This design was run with modified .lib files in place of the original ASAP7 PDK's. Gate delays, capacitances and power were changed (see the excerpt below), so these are not the results of the original ASAP7. The PDK's .lef, .gds and wire RC files are unchanged.

`src/rtl/cache_pkg.sv`:
```
// Shared definitions for the line refill/writeback engine.
//   state_e        : controller FSM states
//   CACHE_T/B      : default tag and byte-offset widths
//   WORDS_PER_LINE : words per line for the default offset width
//   compose_addr() : builds {tag, index, word, 2'b00} for arbitrary field widths
package cache_pkg;

  localparam int unsigned CACHE_T        = 20;
  localparam int unsigned CACHE_B        = 4;
  localparam int unsigned WORDS_PER_LINE = 2 ** (CACHE_B - 2);

  typedef enum logic [2:0] {
    IDLE,
    WB,
    FILL,
    INVAL,
    DONE
  } state_e;

  // Fields arrive zero-extended to 32 bits; the tag lands in the top bits,
  // the index directly above the byte offset, the word just above the byte bits.
  function automatic logic [31:0] compose_addr(input logic [31:0] tag,
                                               input logic [31:0] index,
                                               input logic [31:0] word,
                                               input int unsigned tag_width,
                                               input int unsigned offset_width);
    return (tag << (32 - tag_width)) | (index << offset_width) | (word << 2);
  endfunction

endpackage

```
`src/rtl/line_refill_ctrl_if.sv`:
```
// Word-wide memory beat port.
//   req   : beat request (held across consecutive beats)
//   wen   : 1 = write beat, 0 = read beat
//   addr  : byte address of the word
//   wdata : write-beat data
//   ack   : beat accepted/completed
//   rdata : read data, valid with ack on read beats
// master = refill controller, slave = memory/arbiter.
interface line_refill_ctrl_if;

  logic        req;
  logic        wen;
  logic [31:0] addr;
  logic [31:0] wdata;
  logic        ack;
  logic [31:0] rdata;

  modport master (
    output req,
    output wen,
    output addr,
    output wdata,
    input  ack,
    input  rdata
  );

  modport slave (
    input  req,
    input  wen,
    input  addr,
    input  wdata,
    output ack,
    output rdata
  );

endinterface

```
`src/rtl/line_word_counter.sv`:
```
// Word counter walking the words of one cache line.
//   clk, reset : clock, asynchronous active-high reset
//   inc        : advance to the next word (wraps after the last word)
//   clear      : force back to word 0 (takes priority over inc)
//   cnt        : current word offset
//   last       : cnt is the last word of the line
module line_word_counter #(
  parameter int unsigned WIDTH = 2
) (
  input  logic             clk,
  input  logic             reset,
  input  logic             inc,
  input  logic             clear,
  output logic [WIDTH-1:0] cnt,
  output logic             last
);

  logic [WIDTH-1:0] cnt_q, cnt_d;

  // Natural overflow gives the wrap to 0 since the line holds 2^WIDTH words.
  always_comb begin
    cnt_d = cnt_q;
    if (clear) begin
      cnt_d = '0;
    end else if (inc) begin
      cnt_d = cnt_q + WIDTH'(1);
    end
  end

  always_ff @(posedge clk or posedge reset) begin
    if (reset) begin
      cnt_q <= '0;
    end else begin
      cnt_q <= cnt_d;
    end
  end

  assign cnt  = cnt_q;
  assign last = (cnt_q == '1);

endmodule

```
`src/rtl/line_refill_ctrl.sv`:
```
// Miss-handling engine for one cache line: writes back a dirty victim word by
// word, then refills the line from memory (or invalidates it on a flush).
//   clk, reset        : clock, asynchronous active-high reset
//   req_*             : request (valid, flush select, tag, set index)
//   req_ready         : engine idle and accepting
//   done              : one-cycle completion pulse
//   line_offset       : word offset presented to the line
//   line_w_en/set_*   : line write port (data, tag, valid, dirty)
//   line_write_data   : word written into the line
//   line_valid/dirty/tag/read_data : current line state and word at line_offset
//   mem               : memory beat port (master side)
module line_refill_ctrl
  import cache_pkg::*;
#(
  parameter int unsigned TAG_WIDTH    = CACHE_T,
  parameter int unsigned OFFSET_WIDTH = CACHE_B,
  parameter int unsigned INDEX_WIDTH  = 32 - TAG_WIDTH - OFFSET_WIDTH
) (
  input  logic                    clk,
  input  logic                    reset,
  input  logic                    req_valid,
  input  logic                    req_flush,
  input  logic [TAG_WIDTH-1:0]    req_tag,
  input  logic [INDEX_WIDTH-1:0]  req_index,
  output logic                    req_ready,
  output logic                    done,
  output logic [OFFSET_WIDTH-3:0] line_offset,
  output logic                    line_w_en,
  output logic                    line_set_valid,
  output logic                    line_set_dirty,
  output logic [TAG_WIDTH-1:0]    line_set_tag,
  output logic [31:0]             line_write_data,
  input  logic                    line_valid,
  input  logic                    line_dirty,
  input  logic [TAG_WIDTH-1:0]    line_tag,
  input  logic [31:0]             line_read_data,
  line_refill_ctrl_if.master      mem
);

  localparam int unsigned CNT_WIDTH = OFFSET_WIDTH - 2;

  state_e                 state_q, state_d;
  logic [TAG_WIDTH-1:0]   tag_q, victim_tag_q;
  logic [INDEX_WIDTH-1:0] index_q;
  logic                   flush_q;
  logic                   capture;
  logic                   cnt_inc, cnt_clear, cnt_last;
  logic [CNT_WIDTH-1:0]   cnt;

  line_word_counter #(
    .WIDTH (CNT_WIDTH)
  ) u_counter (
    .clk   (clk),
    .reset (reset),
    .inc   (cnt_inc),
    .clear (cnt_clear),
    .cnt   (cnt),
    .last  (cnt_last)
  );

  assign line_offset = cnt;

  always_ff @(posedge clk or posedge reset) begin
    if (reset) begin
      state_q      <= IDLE;
      tag_q        <= '0;
      victim_tag_q <= '0;
      index_q      <= '0;
      flush_q      <= 1'b0;
    end else begin
      state_q <= state_d;
      if (capture) begin
        tag_q        <= req_tag;
        victim_tag_q <= line_tag;
        index_q      <= req_index;
        flush_q      <= req_flush;
      end
    end
  end

  always_comb begin
    state_d         = state_q;
    capture         = 1'b0;
    cnt_inc         = 1'b0;
    cnt_clear       = 1'b0;
    req_ready       = 1'b0;
    done            = 1'b0;
    line_w_en       = 1'b0;
    line_set_valid  = 1'b0;
    line_set_dirty  = 1'b0;
    line_set_tag    = '0;
    line_write_data = '0;
    mem.req         = 1'b0;
    mem.wen         = 1'b0;
    mem.addr        = '0;
    mem.wdata       = '0;

    unique case (state_q)
      IDLE: begin
        req_ready = 1'b1;
        if (req_valid) begin
          capture   = 1'b1;
          cnt_clear = 1'b1;
          if (line_valid && line_dirty) begin
            state_d = WB;
          end else if (req_flush) begin
            state_d = INVAL;
          end else begin
            state_d = FILL;
          end
        end
      end

      WB: begin
        mem.req   = 1'b1;
        mem.wen   = 1'b1;
        mem.addr  = compose_addr(32'(victim_tag_q), 32'(index_q), 32'(cnt),
                                 TAG_WIDTH, OFFSET_WIDTH);
        mem.wdata = line_read_data;
        if (mem.ack) begin
          cnt_inc = 1'b1;
          if (cnt_last) begin
            state_d = flush_q ? INVAL : FILL;
          end
        end
      end

      FILL: begin
        mem.req  = 1'b1;
        mem.addr = compose_addr(32'(tag_q), 32'(index_q), 32'(cnt), TAG_WIDTH, OFFSET_WIDTH);
        if (mem.ack) begin
          // Valid only rises with the final word so a partial line never hits.
          line_w_en       = 1'b1;
          line_write_data = mem.rdata;
          line_set_tag    = tag_q;
          line_set_valid  = cnt_last;
          cnt_inc         = 1'b1;
          if (cnt_last) begin
            state_d = DONE;
          end
        end
      end

      INVAL: begin
        // Rewrite word 0 with its own value; only the valid/dirty bits change.
        line_w_en       = 1'b1;
        line_write_data = line_read_data;
        line_set_tag    = victim_tag_q;
        state_d         = DONE;
      end

      DONE: begin
        done    = 1'b1;
        state_d = IDLE;
      end

      default: state_d = IDLE;
    endcase
  end

endmodule

```
`src/flat_wrapper.sv`:
```
// flat-port wrapper written by rule: the top's interface ports become plain ports
module line_refill_ctrl_flat import cache_pkg::*;
#(
  parameter int unsigned TAG_WIDTH    = CACHE_T,
  parameter int unsigned OFFSET_WIDTH = CACHE_B,
  parameter int unsigned INDEX_WIDTH  = 32 - TAG_WIDTH - OFFSET_WIDTH
)
  (clk, reset, req_valid, req_flush, req_tag, req_index, req_ready, done, line_offset, line_w_en, line_set_valid, line_set_dirty, line_set_tag, line_write_data, line_valid, line_dirty, line_tag, line_read_data, mem_req, mem_wen, mem_addr, mem_wdata, mem_ack, mem_rdata);
  line_refill_ctrl_if mem_i ();
  input  logic clk;
  input  logic reset;
  input  logic req_valid;
  input  logic req_flush;
  input  logic [TAG_WIDTH-1:0] req_tag;
  input  logic [INDEX_WIDTH-1:0] req_index;
  output logic req_ready;
  output logic done;
  output logic [OFFSET_WIDTH-3:0] line_offset;
  output logic line_w_en;
  output logic line_set_valid;
  output logic line_set_dirty;
  output logic [TAG_WIDTH-1:0] line_set_tag;
  output logic [31:0] line_write_data;
  input  logic line_valid;
  input  logic line_dirty;
  input  logic [TAG_WIDTH-1:0] line_tag;
  input  logic [31:0] line_read_data;
  output wire logic [$bits(mem_i.req)-1:0] mem_req;
  output wire logic [$bits(mem_i.wen)-1:0] mem_wen;
  output wire logic [$bits(mem_i.addr)-1:0] mem_addr;
  output wire logic [$bits(mem_i.wdata)-1:0] mem_wdata;
  input wire logic [$bits(mem_i.ack)-1:0] mem_ack;
  input wire logic [$bits(mem_i.rdata)-1:0] mem_rdata;
  assign mem_req = mem_i.req;
  assign mem_wen = mem_i.wen;
  assign mem_addr = mem_i.addr;
  assign mem_wdata = mem_i.wdata;
  assign mem_i.ack = mem_ack;
  assign mem_i.rdata = mem_rdata;
  line_refill_ctrl #(.TAG_WIDTH(TAG_WIDTH), .OFFSET_WIDTH(OFFSET_WIDTH), .INDEX_WIDTH(INDEX_WIDTH)) u_core (.clk(clk), .reset(reset), .req_valid(req_valid), .req_flush(req_flush), .req_tag(req_tag), .req_index(req_index), .req_ready(req_ready), .done(done), .line_offset(line_offset), .line_w_en(line_w_en), .line_set_valid(line_set_valid), .line_set_dirty(line_set_dirty), .line_set_tag(line_set_tag), .line_write_data(line_write_data), .line_valid(line_valid), .line_dirty(line_dirty), .line_tag(line_tag), .line_read_data(line_read_data), .mem(mem_i));
endmodule
```
`config.mk`:
```
export PLATFORM = asap7
export DESIGN_NAME = line_refill_ctrl_flat
export DESIGN_NICKNAME = d
export VERILOG_FILES = /design/src/rtl/cache_pkg.sv /design/src/rtl/line_refill_ctrl_if.sv /design/src/rtl/line_word_counter.sv /design/src/rtl/line_refill_ctrl.sv /design/src/flat_wrapper.sv
export SDC_FILE = /design/constraint.sdc
export NUM_CORES = 1
export LEC_CHECK = 0
export BUFFER_PORTS_ARGS = -buffer_cell BUFx2_ASAP7_75t_R
export CAP_MARGIN = 25
export CORE_ASPECT_RATIO = 1.5
export CORE_MARGIN = 1.5
export CORE_UTILIZATION = 43
export CORNER = TC
export CTS_BUF_LIST = BUFx16f_ASAP7_75t_R
export CTS_CLUSTER_DIAMETER = 20
export DETAILED_ROUTE_END_ITERATION = 6
export GPL_TIMING_DRIVEN = 0
export HOLD_SLACK_MARGIN = 8.0
export PLACE_DENSITY = 0.92
export SYNTH_ARGS = -nofsm -noshare
export SYNTH_HDL_FRONTEND = slang
export SYNTH_SLANG_ARGS = --single-unit
export TC_NLDM_LIB_FILES = /design/modified/asap7sc7p5t_AO_RVT_TT_nldm_211120.lib /design/modified/asap7sc7p5t_INVBUF_RVT_TT_nldm_220122.lib /design/modified/asap7sc7p5t_OA_RVT_TT_nldm_211120.lib /design/modified/asap7sc7p5t_SIMPLE_RVT_TT_nldm_211120.lib /design/modified/asap7sc7p5t_SEQ_RVT_TT_nldm_220123.lib
```
`constraint.sdc`:
```
# times in ps, capacitances in fF
create_clock -name clk -period 365 [get_ports clk]
set_clock_uncertainty 5 [all_clocks]
set_input_delay 54.75 -clock clk [delete_from_list [all_inputs] [get_ports clk]]
set_output_delay 54.75 -clock clk [all_outputs]
set_load 2 [all_outputs]
```
`asap7_excerpts/config.mk`:
```
# Some lines of asap7/config.mk
# The design's config.mk overrides what is set with ?=.
export DONT_USE_CELLS          = *x1p*_ASAP7* *xp*_ASAP7*
export DONT_USE_CELLS          += SDF* ICG*
export IO_PLACER_H             ?= M4
export IO_PLACER_V             ?= M5
export PLACE_DENSITY ?= 0.60
export MIN_ROUTING_LAYER       ?= M2
export MIN_CLK_ROUTING_LAYER   ?= M4
export MAX_ROUTING_LAYER       ?= M7
```
`asap7_excerpts/tech.lef`:
```
# Some lines of asap7/lef/asap7_tech_1x_201209.lef
LAYER M1
  TYPE ROUTING ;
  DIRECTION VERTICAL ;
  PITCH 0.036 ;
  WIDTH 0.018 ;
END M1
LAYER M2
  TYPE ROUTING ;
  DIRECTION HORIZONTAL ;
  WIDTH 0.018 ;
  PITCH 0.045 0.036 ;
END M2
LAYER M3
  TYPE ROUTING ;
  DIRECTION VERTICAL ;
  PITCH 0.036 ;
  WIDTH 0.018 ;
END M3
LAYER M4
  TYPE ROUTING ;
  DIRECTION HORIZONTAL ;
  PITCH 0.048 ;
  WIDTH 0.024 ;
END M4
LAYER M5
  TYPE ROUTING ;
  DIRECTION VERTICAL ;
  PITCH 0.048 ;
  WIDTH 0.024 ;
END M5
LAYER M6
  TYPE ROUTING ;
  DIRECTION HORIZONTAL ;
  PITCH 0.064 ;
  WIDTH 0.032 ;
END M6
LAYER M7
  TYPE ROUTING ;
  DIRECTION VERTICAL ;
  PITCH 0.064 ;
  WIDTH 0.032 ;
  TYPE ROUTING ;
  DIRECTION VERTICAL ;
END M7
# Some lines of asap7/lef/asap7sc7p5t_28_R_1x_220121a.lef
SITE asap7sc7p5t
  CLASS CORE ;
  SIZE 0.054 BY 0.270 ;
END asap7sc7p5t
```
`asap7_excerpts/setRC.tcl`:
```
# Some lines of asap7/setRC.tcl
# kohm/um and fF/um, for estimates until the routed wires are extracted.
set_layer_rc -layer M2 -resistance 4.62311E-02 -capacitance 1.84542E-01
set_layer_rc -layer M3 -resistance 3.63251E-02 -capacitance 1.53955E-01
set_layer_rc -layer M4 -resistance 2.03083E-02 -capacitance 1.89434E-01
set_layer_rc -layer M5 -resistance 1.93005E-02 -capacitance 1.71593E-01
set_layer_rc -layer M6 -resistance 1.18619E-02 -capacitance 1.76146E-01
set_layer_rc -layer M7 -resistance 1.25311E-02 -capacitance 1.47030E-01
set_wire_rc -signal -resistance 3.23151E-02 -capacitance 1.73323E-01
set_wire_rc -clock -resistance 5.13971E-02 -capacitance 1.44549E-01
```
`asap7_excerpts/modified/cells.lib`:
```
/* modified .lib (not the original values) */
/* An excerpt, not the whole library; the values are the modified ones that the flow read. It holds,
   for a selection of cell families, the type with the most total area after synthesis of run 1. It
   also covers part of the worst setup path after synthesis of run 1. Some of that path's arcs have
   their delay table, with only the index points near the path's slews and loads. Where several
   tables fit an arc's edges, the slowest sets its delay; tables that set no delay on this path are
   left out. The other tables are samples, cut to their first index points. Units and nominal
   conditions, the same in each file, are given once. Everything else is left out. */
/* /design/modified/asap7sc7p5t_AO_RVT_TT_nldm_211120.lib (modified) */
library (asap7sc7p5t_AO_RVT_TT_nldm_211120) {
  delay_model : table_lookup;
  capacitive_load_unit (1,ff);
  leakage_power_unit : "1pW";
  time_unit : "1ps";
  voltage_unit : "1V";
  input_threshold_pct_fall : 50;
  input_threshold_pct_rise : 50;
  nom_voltage : 0.7;
  output_threshold_pct_fall : 50;
  output_threshold_pct_rise : 50;
  slew_lower_threshold_pct_fall : 10;
  slew_lower_threshold_pct_rise : 10;
  slew_upper_threshold_pct_fall : 90;
  slew_upper_threshold_pct_rise : 90;
  lu_table_template (delay_template_7x7_x1) {
    variable_1 : input_net_transition;
    variable_2 : total_output_net_capacitance;
  }
  cell (AO32x1_ASAP7_75t_R) {
    area : 0.11664;
    leakage_power () {
      value : 108.243;
    }
    pin (Y) {
      direction : output;
      function : "(A1 * A2 * A3) + (B1 * B2)";
      max_capacitance : 46.08;
      timing () {
        related_pin : "A1";
        timing_sense : positive_unate;
        timing_type : combinational;
        cell_rise (delay_template_7x7_x1) {
          index_1 ("5, 10");
          index_2 ("0.72, 1.44, 2.88");
          values ( \
            "39.7805, 46.3783, 57.9379", \
            "42.1054, 48.7996, 60.355" \
          );
        }
      }
    }
    pin (A1) {
      direction : input;
      capacitance : 0.346655;
    }
    pin (A2) {
      direction : input;
      capacitance : 0.287642;
    }
    pin (A3) {
      direction : input;
      capacitance : 0.321076;
    }
    pin (B1) {
      direction : input;
      capacitance : 0.305705;
    }
    pin (B2) {
      direction : input;
      capacitance : 0.276782;
    }
  }
}
/* /design/modified/asap7sc7p5t_INVBUF_RVT_TT_nldm_220122.lib (modified) */
library (asap7sc7p5t_INVBUF_RVT_TT_nldm_211120) {
  lu_table_template (delay_template_7x7_x1) {
    variable_1 : input_net_transition;
    variable_2 : total_output_net_capacitance;
  }
  power_lut_template (power_template_7x7_x1) {
    variable_1 : input_transition_time;
    variable_2 : total_output_net_capacitance;
  }
  cell (BUFx2_ASAP7_75t_R) {
    area : 0.0729;
    leakage_power () {
      value : 77.7628;
    }
    pin (Y) {
      direction : output;
      function : "A";
      max_capacitance : 92.16;
      timing () {
        related_pin : "A";
        timing_sense : positive_unate;
        timing_type : combinational;
        cell_rise (delay_template_7x7_x1) {
          index_1 ("40, 80");
          index_2 ("2.88, 5.76, 11.52, 23.04");
          values ( \
            "42.5248, 50.8584, 66.6874, 97.9484", \
            "52.7286, 61.1226, 77.0366, 108.372" \
          );
        }
        cell_fall (delay_template_7x7_x1) {
          index_1 ("20, 40");
          index_2 ("2.88, 5.76, 11.52");
          values ( \
            "36.7422, 43.8612, 57.2608", \
            "45.7876, 53.0268, 66.3401" \
          );
        }
      }
      internal_power () {
        related_pin : "A";
        rise_power (power_template_7x7_x1) {
          index_1 ("5, 10");
          index_2 ("1.44, 2.88");
          values ( \
            "0.165103, 0.172999", \
            "0.161641, 0.168881" \
          );
        }
      }
    }
    pin (A) {
      direction : input;
      capacitance : 0.411395;
    }
  }
  cell (INVx1_ASAP7_75t_R) {
    area : 0.04374;
    leakage_power () {
      value : 39.9039;
    }
    pin (Y) {
      direction : output;
      function : "!A";
      max_capacitance : 46.08;
      timing () {
        related_pin : "A";
        timing_sense : negative_unate;
        timing_type : combinational;
        cell_fall (delay_template_7x7_x1) {
          index_1 ("20, 40, 80");
          index_2 ("0.72, 1.44, 2.88");
          values ( \
            "13.9464, 18.4565, 25.3943", \
            "18.3112, 24.5952, 33.9248", \
            "23.9534, 32.7307, 45.8113" \
          );
        }
      }
    }
    pin (A) {
      direction : input;
      capacitance : 0.570334;
    }
  }
}
/* /design/modified/asap7sc7p5t_OA_RVT_TT_nldm_211120.lib (modified) */
library (asap7sc7p5t_OA_RVT_TT_nldm_211120) {
  lu_table_template (delay_template_7x7_x1) {
    variable_1 : input_net_transition;
    variable_2 : total_output_net_capacitance;
  }
  power_lut_template (power_template_7x7_x1) {
    variable_1 : input_transition_time;
    variable_2 : total_output_net_capacitance;
  }
  cell (OAI22x1_ASAP7_75t_R) {
    area : 0.1458;
    leakage_power () {
      value : 102.048;
    }
    pin (Y) {
      direction : output;
      function : "(!A1 * !A2) + (!B1 * !B2)";
      max_capacitance : 46.08;
      timing () {
        related_pin : "B1";
        timing_sense : negative_unate;
        timing_type : combinational;
        when : "(A1 * A2 * !B2)";
        cell_rise (delay_template_7x7_x1) {
          index_1 ("10, 20, 40");
          index_2 ("1.44, 2.88");
          values ( \
            "20.5923, 27.7165", \
            "23.9185, 31.0831", \
            "29.63, 37.5769" \
          );
        }
      }
      internal_power () {
        related_pin : "B2";
        when : "(!A1 * A2 * !B1)";
        rise_power (power_template_7x7_x1) {
          index_1 ("5, 10, 20");
          index_2 ("0.72, 1.44");
          values ( \
            "0.562834, 0.564063", \
            "0.553924, 0.554139", \
            "0.546418, 0.549385" \
          );
        }
      }
    }
    pin (A1) {
      direction : input;
      capacitance : 0.802703;
    }
    pin (A2) {
      direction : input;
      capacitance : 0.90615;
    }
    pin (B1) {
      direction : input;
      capacitance : 0.734061;
    }
    pin (B2) {
      direction : input;
      capacitance : 0.841343;
    }
  }
}
/* /design/modified/asap7sc7p5t_SIMPLE_RVT_TT_nldm_211120.lib (modified) */
library (asap7sc7p5t_SIMPLE_RVT_TT_nldm_211120) {
  lu_table_template (delay_template_7x7_x1) {
    variable_1 : input_net_transition;
    variable_2 : total_output_net_capacitance;
  }
  cell (AND2x2_ASAP7_75t_R) {
    area : 0.08748;
    leakage_power () {
      value : 103.352;
    }
    pin (Y) {
      direction : output;
      function : "(A * B)";
      max_capacitance : 92.16;
      timing () {
        related_pin : "A";
        timing_sense : positive_unate;
        timing_type : combinational;
        cell_rise (delay_template_7x7_x1) {
          index_1 ("5, 10, 20");
          index_2 ("1.44, 2.88");
          values ( \
            "20.9951, 24.8666", \
            "22.3038, 26.1636", \
            "24.7981, 28.6513" \
          );
        }
      }
    }
    pin (A) {
      direction : input;
      capacitance : 0.468826;
    }
    pin (B) {
      direction : input;
      capacitance : 0.510532;
    }
  }
  cell (NAND2x1_ASAP7_75t_R) {
    area : 0.08748;
    leakage_power () {
      value : 62.0401;
    }
    pin (Y) {
      direction : output;
      function : "(!A) + (!B)";
      max_capacitance : 46.08;
      timing () {
        related_pin : "A";
        timing_sense : negative_unate;
        timing_type : combinational;
        cell_rise (delay_template_7x7_x1) {
          index_1 ("5, 10");
          index_2 ("0.72, 1.44");
          values ( \
            "19.6127, 25.2151", \
            "22.8548, 28.6411" \
          );
        }
      }
    }
    pin (A) {
      direction : input;
      capacitance : 0.683226;
    }
    pin (B) {
      direction : input;
      capacitance : 0.683328;
    }
  }
  cell (NOR2x1_ASAP7_75t_R) {
    area : 0.08748;
    leakage_power () {
      value : 47.5964;
    }
    pin (Y) {
      direction : output;
      function : "(!A * !B)";
      max_capacitance : 46.08;
      timing () {
        related_pin : "A";
        timing_sense : negative_unate;
        timing_type : combinational;
        cell_rise (delay_template_7x7_x1) {
          index_1 ("5, 10, 20");
          index_2 ("0.72, 1.44");
          values ( \
            "14.9088, 19.4157", \
            "17.3242, 21.8666", \
            "21.159, 26.2137" \
          );
        }
      }
    }
    pin (A) {
      direction : input;
      capacitance : 0.801088;
    }
    pin (B) {
      direction : input;
      capacitance : 0.813744;
    }
  }
  cell (OR3x1_ASAP7_75t_R) {
    area : 0.08748;
    leakage_power () {
      value : 51.369;
    }
    pin (Y) {
      direction : output;
      function : "(A) + (B) + (C)";
      max_capacitance : 46.08;
      timing () {
        related_pin : "A";
        timing_sense : positive_unate;
        timing_type : combinational;
        cell_fall (delay_template_7x7_x1) {
          index_1 ("20, 40");
          index_2 ("0.72, 1.44");
          values ( \
            "44.1873, 49.5319", \
            "52.3409, 57.8063" \
          );
        }
      }
    }
    pin (A) {
      direction : input;
      capacitance : 0.408141;
    }
    pin (B) {
      direction : input;
      capacitance : 0.381613;
    }
    pin (C) {
      direction : input;
      capacitance : 0.38181;
    }
  }
  cell (TIEHIx1_ASAP7_75t_R) {
    area : 0.04374;
    leakage_power () {
      value : 0.710235;
    }
    pin (H) {
      direction : output;
      function : "1";
    }
  }
  cell (XOR2x1_ASAP7_75t_R) {
    area : 0.17496;
    leakage_power () {
      value : 113.715;
    }
    pin (Y) {
      direction : output;
      function : "(A * !B) + (!A * B)";
      max_capacitance : 46.08;
      timing () {
        related_pin : "A";
        timing_sense : positive_unate;
        timing_type : combinational;
        when : "!B";
        cell_rise (delay_template_7x7_x1) {
          index_1 ("5, 10, 20");
          index_2 ("0.72, 1.44, 2.88");
          values ( \
            "34.5509, 40.888, 52.6901", \
            "37.9878, 44.2007, 56.0412", \
            "44.4493, 50.6001, 62.4002" \
          );
        }
      }
    }
    pin (A) {
      direction : input;
      capacitance : 1.39748;
    }
    pin (B) {
      direction : input;
      capacitance : 1.40077;
    }
  }
}
/* /design/modified/asap7sc7p5t_SEQ_RVT_TT_nldm_220123.lib (modified) */
library (asap7sc7p5t_SEQ_RVT_TT_nldm_220123) {
  lu_table_template (delay_template_7x7) {
    variable_1 : input_net_transition;
    variable_2 : total_output_net_capacitance;
  }
  power_lut_template (passive_power_template_7x1) {
    variable_1 : input_transition_time;
  }
  cell (DFFASRHQNx1_ASAP7_75t_R) {
    area : 0.37908;
    leakage_power () {
      value : 230.844;
    }
    pin (QN) {
      direction : output;
      function : "IQN";
      max_capacitance : 46.08;
      timing () {
        related_pin : "CLK";
        timing_sense : non_unate;
        timing_type : rising_edge;
        cell_rise (delay_template_7x7) {
          index_1 ("5, 10");
          index_2 ("1.44, 2.88, 5.76");
          values ( \
            "110.122, 126.753, 154.262", \
            "113.481, 130.124, 157.635" \
          );
        }
      }
    }
    pin (CLK) {
      direction : input;
      capacitance : 0.430496;
      internal_power () {
        when : "(!D * !RESETN * !SETN * !QN)";
        rise_power (passive_power_template_7x1) {
          index_1 ("5, 10");
          values ( \
            "0.38717, 0.382957" \
          );
        }
      }
    }
    pin (D) {
      direction : input;
      capacitance : 0.522361;
    }
    pin (RESETN) {
      direction : input;
      capacitance : 0.688005;
    }
    pin (SETN) {
      direction : input;
      capacitance : 1.00389;
    }
    ff (IQN,IQNN) {
      clear : "!SETN";
      clocked_on : "CLK";
      next_state : "!D";
      preset : "!RESETN";
    }
  }
}
```
(results with the modified .lib)
## Word-level counts from Yosys, hierarchy flattened

Index checks and enable logic that the tools add are counted.
W data, S select, Z words.

| storage, ports and cells | value |
|---|---|
| bits in registers | 54 |
| word-level logic and storage cells | 54 |

| cells by class | value |
|---|---|
| add/sub/neg operators | 1 |
| equality and inequality tests | 10 |
| multiplexer cells | 28 |
| bitwise operators | 4 |
| reductions and logical operators | 5 |

Operators by type and width:

| cell | number |
|---|---|
| $pmux W32 S2 | 2 |
| $mux W32 | 2 |
| $or A32 B12 Y32 | 2 |
| $or A32 B4 Y32 | 2 |
| $pmux W20 S2 | 1 |
| $mux W20 | 1 |
| $mux W3 | 6 |
| $mux W1 | 12 |
| $pmux W3 S4 | 1 |
| $eq A3 B2 Y1 const B | 2 |
| $ne A2 B2 Y1 const B | 3 |
| $reduce_and A5 Y1 | 1 |
| $mux W2 | 2 |
| $ne A2 B1 Y1 const B | 2 |
| $eq A3 B1 Y1 const B | 1 |
| $eq A3 B3 Y1 const B | 1 |
| $logic_not A3 Y1 | 1 |
| $add A2 B1 Y2 const B | 1 |
| $eq A2 B2 Y1 const B | 1 |
| $pmux W1 S2 | 1 |
| $reduce_bool A2 Y1 | 1 |
| $reduce_or A2 Y1 | 1 |
| $logic_and A1 B1 Y1 | 1 |

## Depth between registers and ports, before layout

Gate-level depths: netlist of run 1.

| logic depth | value |
|---|---|
| depth after elaboration | 5 |
| mapped depth | 8 |

## Modules after synthesis

From an unflattened synthesis of run 1, not the netlist that was laid out.

| unflattened totals | value |
|---|---|
| cells, all modules | 523 |
| area, all modules | 62.038 um2 |

Modules (own cells, without submodules):

| module | instances | cells each | area an instance (um2) |
|---|---|---|---|
| line_refill_ctrl | 1 | 510 | 60.376 |
| line_word_counter | 1 | 13 | 1.662 |

## Worst setup path before layout of run 1

No wires, ideal clock.

| timing path | value |
|---|---|
| path kind | register -> output |
| start point | register u_core.state_q[2] |
| end point | output port line_set_tag[10] |
| data arrival time | 358.2 ps |
| setup slack | -53.0 ps |
| stages on the path, launching flop included | 7 |
| buffers on the path | 3 |
| cell sequence | DFFASRHQNx1 > BUFx2 > INVx1 > OR3x1 > BUFx3 > BUFx2 > OAI22x1 |

| on the way | value |
|---|---|
| word-level cells in the longest chain between the ends | 2 |
| elaborated cells between the ends (all ways) | 3 |
| classes of those cells | 2 x eq/ne; 1 x mux |

RTL lines:

| element | RTL line | RTL |
|---|---|---|
| start: declaration | line_refill_ctrl.sv:42 | `state_e state_q, state_d;` |
| start signal: assignment | line_refill_ctrl.sv:71 | `state_q <= state_d;` |
| $eq A3 B2 Y1 | line_refill_ctrl.sv:98 | `unique case (state_q)` |
| $pmux W20 S2 * | line_refill_ctrl.sv:98 |  |
| end: declaration | flat_wrapper.sv:22 | `output logic [TAG_WIDTH-1:0] line_set_tag;` |

Mark *: on every way between the ends. The rest lies on a longest branch, timed or not.

## Final worst setup path of run 1

| timing path | value |
|---|---|
| start point | register u_core.state_q[2] |
| end point | output port line_set_tag[19] |

Same word-level chain as after synthesis.

## Cells and area after synthesis of run 1, for the excerpt's cell types

Instances and area:

| cell type | number | total area (um2) |
|---|---|---|
| DFFASRHQNx1 | 54 | 20.470 |
| BUFx2 | 80 | 5.832 |
| OAI22x1 | 38 | 5.540 |
| NAND2x1 | 50 | 4.374 |
| AO32x1 | 33 | 3.849 |
| AND2x2 | 34 | 2.974 |
| NOR2x1 | 9 | 0.787 |
| INVx1 | 12 | 0.525 |
| OR3x1 | 2 | 0.175 |
| XOR2x1 | 1 | 0.175 |
| TIEHIx1 | 1 | 0.044 |
| other types (17) | 120 | 12.072 |
| all cells | 434 | 56.818 |

## Worst setup path after synthesis of run 1, arc by arc

No wires, ideal clock.

| launch | value |
|---|---|
| path kind | register -> output |
| clock arrival at the launching flip-flop | 0.0 ps |

Arcs:

| cell type | timing arc | edges | input transition (ps) | load (fF) | cell delay (ps) |
|---|---|---|---|---|---|
| DFFASRHQNx1 | CLK->QN | rise->rise | 0.0 | 2.24 | 116.0 |
| BUFx2 | A->Y | rise->rise | 65.4 | 5.99 | 58.0 |
| INVx1 | A->Y | rise->fall | 42.6 | 0.81 | 19.5 |
| OR3x1 | A->Y | fall->fall | 21.3 | 0.48 | 43.0 |
| BUFx3 | A->Y | fall->fall | 15.5 | 7.02 | 38.1 |
| BUFx2 | A->Y | fall->fall | 27.7 | 7.34 | 51.1 |
| OAI22x1 | B1->Y | fall->rise | 39.8 | 2.00 | 32.7 |

| end of the path | value |
|---|---|
| data arrival time | 358.2 ps |
| data required time | 305.2 ps |
| setup slack | -53.0 ps |

(results with the modified .lib)
==> reports/metrics.csv, run 1 <==
stage,metric,value,unit
synth,unique cell type count in the Yosys netlist,28,
worst_setup_path,crit start category,flop,
timing,setup TNS,-17965,ps
floorplanning,Rows,51,
detailed_routing,vias,5542,
worst_setup_path,"slowest stage delay, CP",138,ps
detailed_routing,WL final,2145,um
outcome,status,"finished, violations left",
worst_setup_path,CP arrival,433,ps
place,dpl cell area,82.11,um^2
synth,Synth top area share,36.03,%
detailed_routing,Post-route DRC,0,
detailed_routing,DRT iter0 DRCs,112,
finish,post-route cell area,93.66,um^2
timing,Max Freq,2030,MHz
place,Final HPWL DP,1575,um
finish,final cell count without fillers,838,
finish,Syn-to-layout area delta,64.85,%
synth,ys flop type,DFFASRHQNx1,
global_route,first-pass GRT wire length,2973,um
timing,Worst slew margin,70.92,%
floorplanning,die height,17.08,um
place,Post-Place Cells,833,
power_and_ir_drop,PwrDens,23430,nW/um^2
synth,Mapped Cells,434,
power_and_ir_drop,Clock Power Share,7.8,%
timing,"Hold Vio Cnt, Final",0,
synth,register area share after synthesis,36.03,%
cts,TritonCTS clock tree,done,
synth,Syn Std Cell Area,56.82,um^2
power_and_ir_drop,VDD IR max,6507,uV
worst_hold_path,min-delay src,req_tag[15],
finish,Fillers,555,
cts,number of buffers created by CTS,5,
timing,Worst-Margin Slew,93.07,ps
outcome,violated checks,negative setup slack,
synth,Synth area leaders,"DFFASRHQNx1 36%, BUFx2 10%, OAI22x1 9.8%",
detailed_routing,WL/cell,2.560,um
job,Max Cap Viol,0,
cts,CTS Buffer Depth,2,
floorplanning,Die X,12.39,um
worst_setup_path,CP max stage cell,DFFASRHQNx1,
floorplanning,core area,128.6,um^2
synth,most common cell in the netlist,BUFx2,
floorplanning,Top Ports,244,
finish,net count reported at finish,854,
global_route,gr usage total,11.31,%
worst_setup_path,crit path kind,flop to output port,
timing,final setup violation count,171,
synth,yosys synthesis warning count,1,
synth,syn_area_per_cell,0.1309,um^2
power_and_ir_drop,Leakage,0.06146,uW
finish,diode count,0,
detailed_routing,antenna-violating nets left,0,
cts,"CTS clk-pin slew, worst paths",17,ps
power_and_ir_drop,Logic pwr share,67.9,%
timing,setup slack after layout,-127.6,ps
cts,"Clk Latency, worst-skew pair",55,ps
worst_setup_path,Setup crit end kind,output port,
detailed_routing,M2 Wirelength,601,um
timing,RSZ-0062 raised after global routing,true,
place,Final GP Congestion,0.6023,
detailed_routing,DR pass1 iterations,4,
global_route,vias in the first global route,5250,
worst_setup_path,"Max FO, Critical Path",8,
synth,ys async rst share,100.0,%
timing,WHS,13.59,ps
timing,Final Max Tran Viols,0,
global_route,total grt overflow,0,
power_and_ir_drop,Sw Pwr,697.0,uW
synth,Yosys reg bits,54,
synth,Synth top cells by count,"80 x BUFx2, 54 x DFFASRHQNx1, 51 x OA21x2",
worst_setup_path,Worst Setup SP,u_core.state_q[2]$_DFFE_PP0P_,
worst_hold_path,Hold WC Path Type,input pin to flop,
timing,Tcrit/Tclk final,135.0,%
floorplanning,Initial Util,44.17,%
worst_setup_path,worst r2r src,u_core.state_q[2]$_DFFE_PP0P_,
finish,multi-input logic area,27.67,um^2
worst_setup_path,Critical Path RT,305,ps
finish,"Core Util, Final",72.81,%
cts,Max H-tree Level,2,
finish,register area,20.47,um^2
power_and_ir_drop,Reg power frac,24.3,%
cts,Root Driver,BUFx16f,
detailed_routing,Via density,6.613,
timing,min Tclk post-route,492.6,ps
power_and_ir_drop,switching share of power,31.76,%
global_route,largest net degree at the start of global routing,25,
cts,clock sink total,54,
worst_setup_path,CP cell instances,"BUFx3, AND3x4, NAND2x2, BUFx6f, OAI22x1, BUFx3",
power_and_ir_drop,cell internal pwr,1498,uW
finish,fraction of layout cells with a size suffix above 1,67.53,%
floorplanning,die footprint,211.5,um^2
synth,cell taking the most area after synthesis,DFFASRHQNx1,
detailed_routing,Routed M3 length,1119,um
detailed_routing,routed wl M4,312,um
place,# port buffers,240,
worst_setup_path,Worst path most repeated cell,BUFx3,
==> kinds of logic (layout without fill, tap and decap cells) <==
kind of cell / Yosys count / in the layout / synth area share, %
AOI/OAI and AO/OA: 133 / 133 / 27.87
xor gates and xnor gates: 2 / 2 / 0.5902
buffers and inverters: 136 / 382 / 18.53
DFF: 54 / 54 / 36.03
other: 2 / 57 / 0.1540
and+or+nand+nor: 107 / 108 / 16.83
==> layout by cell type (no fill, tap or decap), types with 3 or more instances in the layout <==
cell         count
AND2x2          33
AND3x1           5
AO21x1           4
AO32x1          33
BUFx12f         19
BUFx16f          8
BUFx2          170
BUFx3           96
BUFx6f          72
DFFASRHQNx1     54
INVx1            7
INVx2            4
NAND2x1         26
NAND2x2         28
NOR2x1           7
OA211x2          3
OA21x2          51
OAI22x1         38
TIEHIx1         54
TIELOx1          3
==> final timing paths <==
| kind | to | slack [ps] | cells past startpoint |
|---|---|---|---|
| min in group asynchronous | u_core.tag_q[14]$_DFFE_PP0P_ | 31 | 4 |
| hold / removal | u_core.tag_q[15]$_DFFE_PP0P_ | 14 | 2 |
| hold reg to reg | u_core.u_counter.cnt[0]$_DFFE_PP0P_ | 124 | 2 |
| max in group asynchronous | u_core.victim_tag_q[5]$_DFFE_PP0P_ | 190 | 6 |
| setup / recovery | line_set_tag[19] | -128 | 6 |
| setup reg to reg | u_core.index_q[5]$_DFFE_PP0P_ | -105 | 9 |
==> metrics by stage <==
| step | setup slack (ps) | total power, uW |
|---|---|---|
| 2_1_floorplan | -31.89 | 1431 |
| 3_3_place_gp | -89.12 | 1718 |
| 3_5_place_dp | -95.22 | 1737 |
| 4_1_cts | -125.8 | 2084 |
| 5_1_grt | -134.4 | 2252 |
| 6_report | -127.6 | 2195 |
==> per-layer routing <==
metal | global-route usage (%) | vias to the layer above
M2 | 20.07 | 2970
M7 | 0 | -
M1 | - | 1960
M5 | 3.705 | 2
M4 | 5.325 | 100
M6 | 0 | 0
M3 | 25.64 | 510
==> cell type report <==
class                   count  share of cell area (%)
repair buffers            296                   30.40
multi-input cells         243                   29.55
flip-flops and latches     54                   21.86
plain buffers              65                   9.387
well taps                 102                   3.176
tie cells                  57                   2.662
clock buffers               6                   2.055
inverters                  12                  0.7005
clock inverters             2                  0.1401
repair inverters            1                 0.07783
==> sequential cells by signal, summed over array words and instances, names as in the netlist <==
| signal | cells |
|---|---|
| u_core.flush_q | 1 |
| u_core.index_q | 8 |
| u_core.state_q | 3 |
| u_core.tag_q | 20 |
| u_core.u_counter.cnt | 2 |
| u_core.victim_tag_q | 20 |
==> worst max-delay path: cells and delay by family (launching register included) <==
family                 cells  cell delay, ps
buffers and inverters      3             132
AOI/OAI and AO/OA          1              19
and+or+nand+nor            2              84
DFF                        1             138
==> power by group through the flow <==
stage	Clock (uW)	Sequential, uW	Combinational (uW)
4_1_cts	171	527	1390
3_3_place_gp	0	526	1190
3_5_place_dp	0	528	1210
5_1_grt	176	538	1540
6_report	171	533	1490
2_1_floorplan	0	517	914
==> timing repair <==
| action | CTS | global route |
|---|---|---|
| pin swaps | 22 | 20 |
| setup buffers | 31 | 6 |
| gates cloned | 18 | 2 |
| endpoints found under the hold margin | 10 | 0 |
| endpoints found under the setup margin | 171 | 172 |
| hold buffers | 2 | 0 |
| gates resized for setup | 165 | 114 |
No activity file was read; power rests on OpenSTA's default activity.
==> run 2, diff against run 1 <==
--- a/config.mk
+++ b/config.mk
@@ -10,5 +10,5 @@
 export CORE_ASPECT_RATIO = 1.5
 export CORE_MARGIN = 1.5
-export CORE_UTILIZATION = 43
+export CORE_UTILIZATION = 47
 export CORNER = TC
 export CTS_BUF_LIST = BUFx16f_ASAP7_75t_R
@@ -17,5 +17,5 @@
 export GPL_TIMING_DRIVEN = 0
 export HOLD_SLACK_MARGIN = 8.0
-export PLACE_DENSITY = 0.92
+export PLACE_DENSITY = 0.95
 export SYNTH_ARGS = -nofsm -noshare
 export SYNTH_HDL_FRONTEND = slang
==> constraint.sdc (replaced) <==
# times in ps, capacitances in fF
create_clock -name clk -period 480 [get_ports clk]
set_clock_uncertainty 5 [all_clocks]
set_input_delay 96 -clock clk [delete_from_list [all_inputs] [get_ports clk]]
set_output_delay 96 -clock clk [all_outputs]
set_load 2 [all_outputs]
(results with the modified .lib)
==> reports/metrics.csv, run 2 (synthesis gave the netlist of run 1 again) <==
stage,metric,value,unit
timing,RSZ-0062 raised after global routing,true,
floorplanning,die height,16.47,um
cts,Root Driver,BUFx16f,
floorplanning,Rows,49,
cts,Max H-tree Level,2,
place,dpl cell area,80.23,um^2
worst_setup_path,Critical Path RT,379,ps
detailed_routing,DRT iter0 DRCs,93,
timing,Final Max Tran Viols,0,
worst_setup_path,"Max FO, Critical Path",10,
floorplanning,Die X,11.98,um
detailed_routing,WL final,2175,um
timing,min Tclk post-route,533.6,ps
detailed_routing,antenna-violating nets left,0,
worst_setup_path,worst r2r src,u_core.state_q[2]$_DFFE_PP0P_,
timing,Worst-Margin Slew,97.46,ps
cts,hold buffers post-CTS,0,
cts,"Clk Latency, worst-skew pair",55,ps
global_route,total grt overflow,0,
power_and_ir_drop,VDD IR max,4940,uV
finish,Syn-to-layout area delta,63.61,%
power_and_ir_drop,Leakage,0.05918,uW
global_route,gr usage total,12.54,%
finish,"Core Util, Final",78.39,%
finish,net count reported at finish,892,
timing,Tcrit/Tclk final,111.2,%
power_and_ir_drop,PwrDens,18020,nW/um^2
floorplanning,die footprint,197.2,um^2
worst_setup_path,R2R cell count,8,
finish,post-route cell area,92.96,um^2
timing,Worst slew margin,69.54,%
worst_setup_path,crit path kind,flop to output port,
place,Final GP Congestion,0.5901,
floorplanning,core area,118.6,um^2
timing,setup slack after layout,-53.64,ps
detailed_routing,Post-route DRC,0,
cts,"CTS clk-pin slew, worst paths",18,ps
place,worst slack at placement,-45.95,ps
worst_hold_path,Hold WC Path Type,input pin to asynchronous set/reset pin,
global_route,first-pass GRT wire length,3148,um
outcome,status,"finished, violations left",
job,Max Cap Viol,0,
cts,clock sink total,54,
worst_setup_path,"setup slack, reg-to-reg",27,ps
cts,CTS Buffer Depth,2,
worst_setup_path,Setup crit end kind,output port,
timing,WHS,28.40,ps
cts,TritonCTS clock tree,done,
finish,diode count,0,
worst_setup_path,CP arrival,433,ps
detailed_routing,DR pass1 iterations,3,
finish,most frequent cells in the layout,"199 x BUFx2, 124 x BUFx3, 62 x BUFx6f",
detailed_routing,WL/cell,2.494,um
outcome,violated checks,negative setup slack,
global_route,vias in the first global route,5411,
place,# port buffers,240,
timing,"Hold Vio Cnt, Final",0,
worst_setup_path,crit start category,flop,
finish,"commonest non-fill, non-tap cell in the layout",BUFx2,
finish,top flop regs,"u_core.tag_q (20), u_core.victim_tag_q (20), u_core.index_q (8)",
timing,Max Freq,1874,MHz
floorplanning,Initial Util,47.91,%
place,Final HPWL DP,1580,um
detailed_routing,vias,5901,
floorplanning,Top Ports,244,
timing,final setup violation count,114,
detailed_routing,Via density,6.767,
global_route,largest net degree at the start of global routing,22,
finish,fraction of layout cells with a size suffix above 1,66.41,%
worst_setup_path,R2R Path End,u_core.victim_tag_q[17]$_DFFE_PP0P_,
cts,number of buffers created by CTS,5,
==> run 2: per-stage QoR <==
stage / total power, uW / std cells / TNS (ps)
detailed placement: 1282 / 829 / -1391
floorplan: 1050 / 489 / 0
finish: 1675 / 872 / -4439
CTS: 1642 / 862 / -3346
global placement: 1268 / 827 / -988.1
global route: 1718 / 872 / -5285
==> run 2: cell type report <==
cell class / instances / area, um^2
timing repair buffer: 282 / 26.13
clock buffer: 7 / 2.245
tap: 98 / 2.858
inverter: 12 / 0.6707
multi-input combinational: 243 / 26.29
fill: 462 / 25.63
sequential: 54 / 20.47
tie: 57 / 2.493
clock inverter: 1 / 0.1021
buffer: 118 / 11.71
==> run 2: report_power, final <==
part	internal, uW	leakage (uW)	switching (uW)
Clock	96.1	0.00214	49.1
Combinational	711	0.0489	419
Sequential	337	0.00813	63.0
Total	1140	0.0592	531
==> run 2: repair_timing <==
item                       4_1_cts  5_1_grt
setup buffers                   18       11
pin swaps                        7        6
hold endpoints to repair         0        0
setup endpoints to repair      113      117
cloned                           9        3
resized for setup              254       16
==> run 2: worst max path at each step <==
| stage | startpoint | to | slack, ps | depth (start not counted) |
|---|---|---|---|---|
| 3_3_place_gp | u_core.state_q[1]$_DFFE_PP0P_ | line_set_tag[15] | -39 | 7 |
| 4_1_cts | u_core.state_q[0]$_DFFE_PP0P_ | mem_addr[11] | -50 | 6 |
| 6_report | u_core.state_q[1]$_DFFE_PP0P_ | line_write_data[31] | -54 | 7 |
| 2_1_floorplan | u_core.state_q[2]$_DFFE_PP0P_ | line_set_tag[10] | 21 | 6 |
| 3_5_place_dp | u_core.state_q[1]$_DFFE_PP0P_ | line_set_tag[10] | -46 | 7 |
| 5_1_grt | u_core.state_q[0]$_DFFE_PP0P_ | mem_addr[11] | -60 | 6 |
==> run 2: critical path: stages (launching register included) <==
cell and delay (ps):
DFFASRHQNx1 114, BUFx6f 39, INVx3 18, AND3x4 44, BUFx4f 34, AO32x1 61, BUFx2 33, BUFx2 30
==> run 2: metal layers <==
layer	wire length, um	GRT usage [%]	up-vias
M7	0	0	-
M6	0	0	0
M5	91	3.023	0
M4	347	5.788	76
M3	1046	26.40	641
M2	689	25.60	3147
M1	-	-	2037
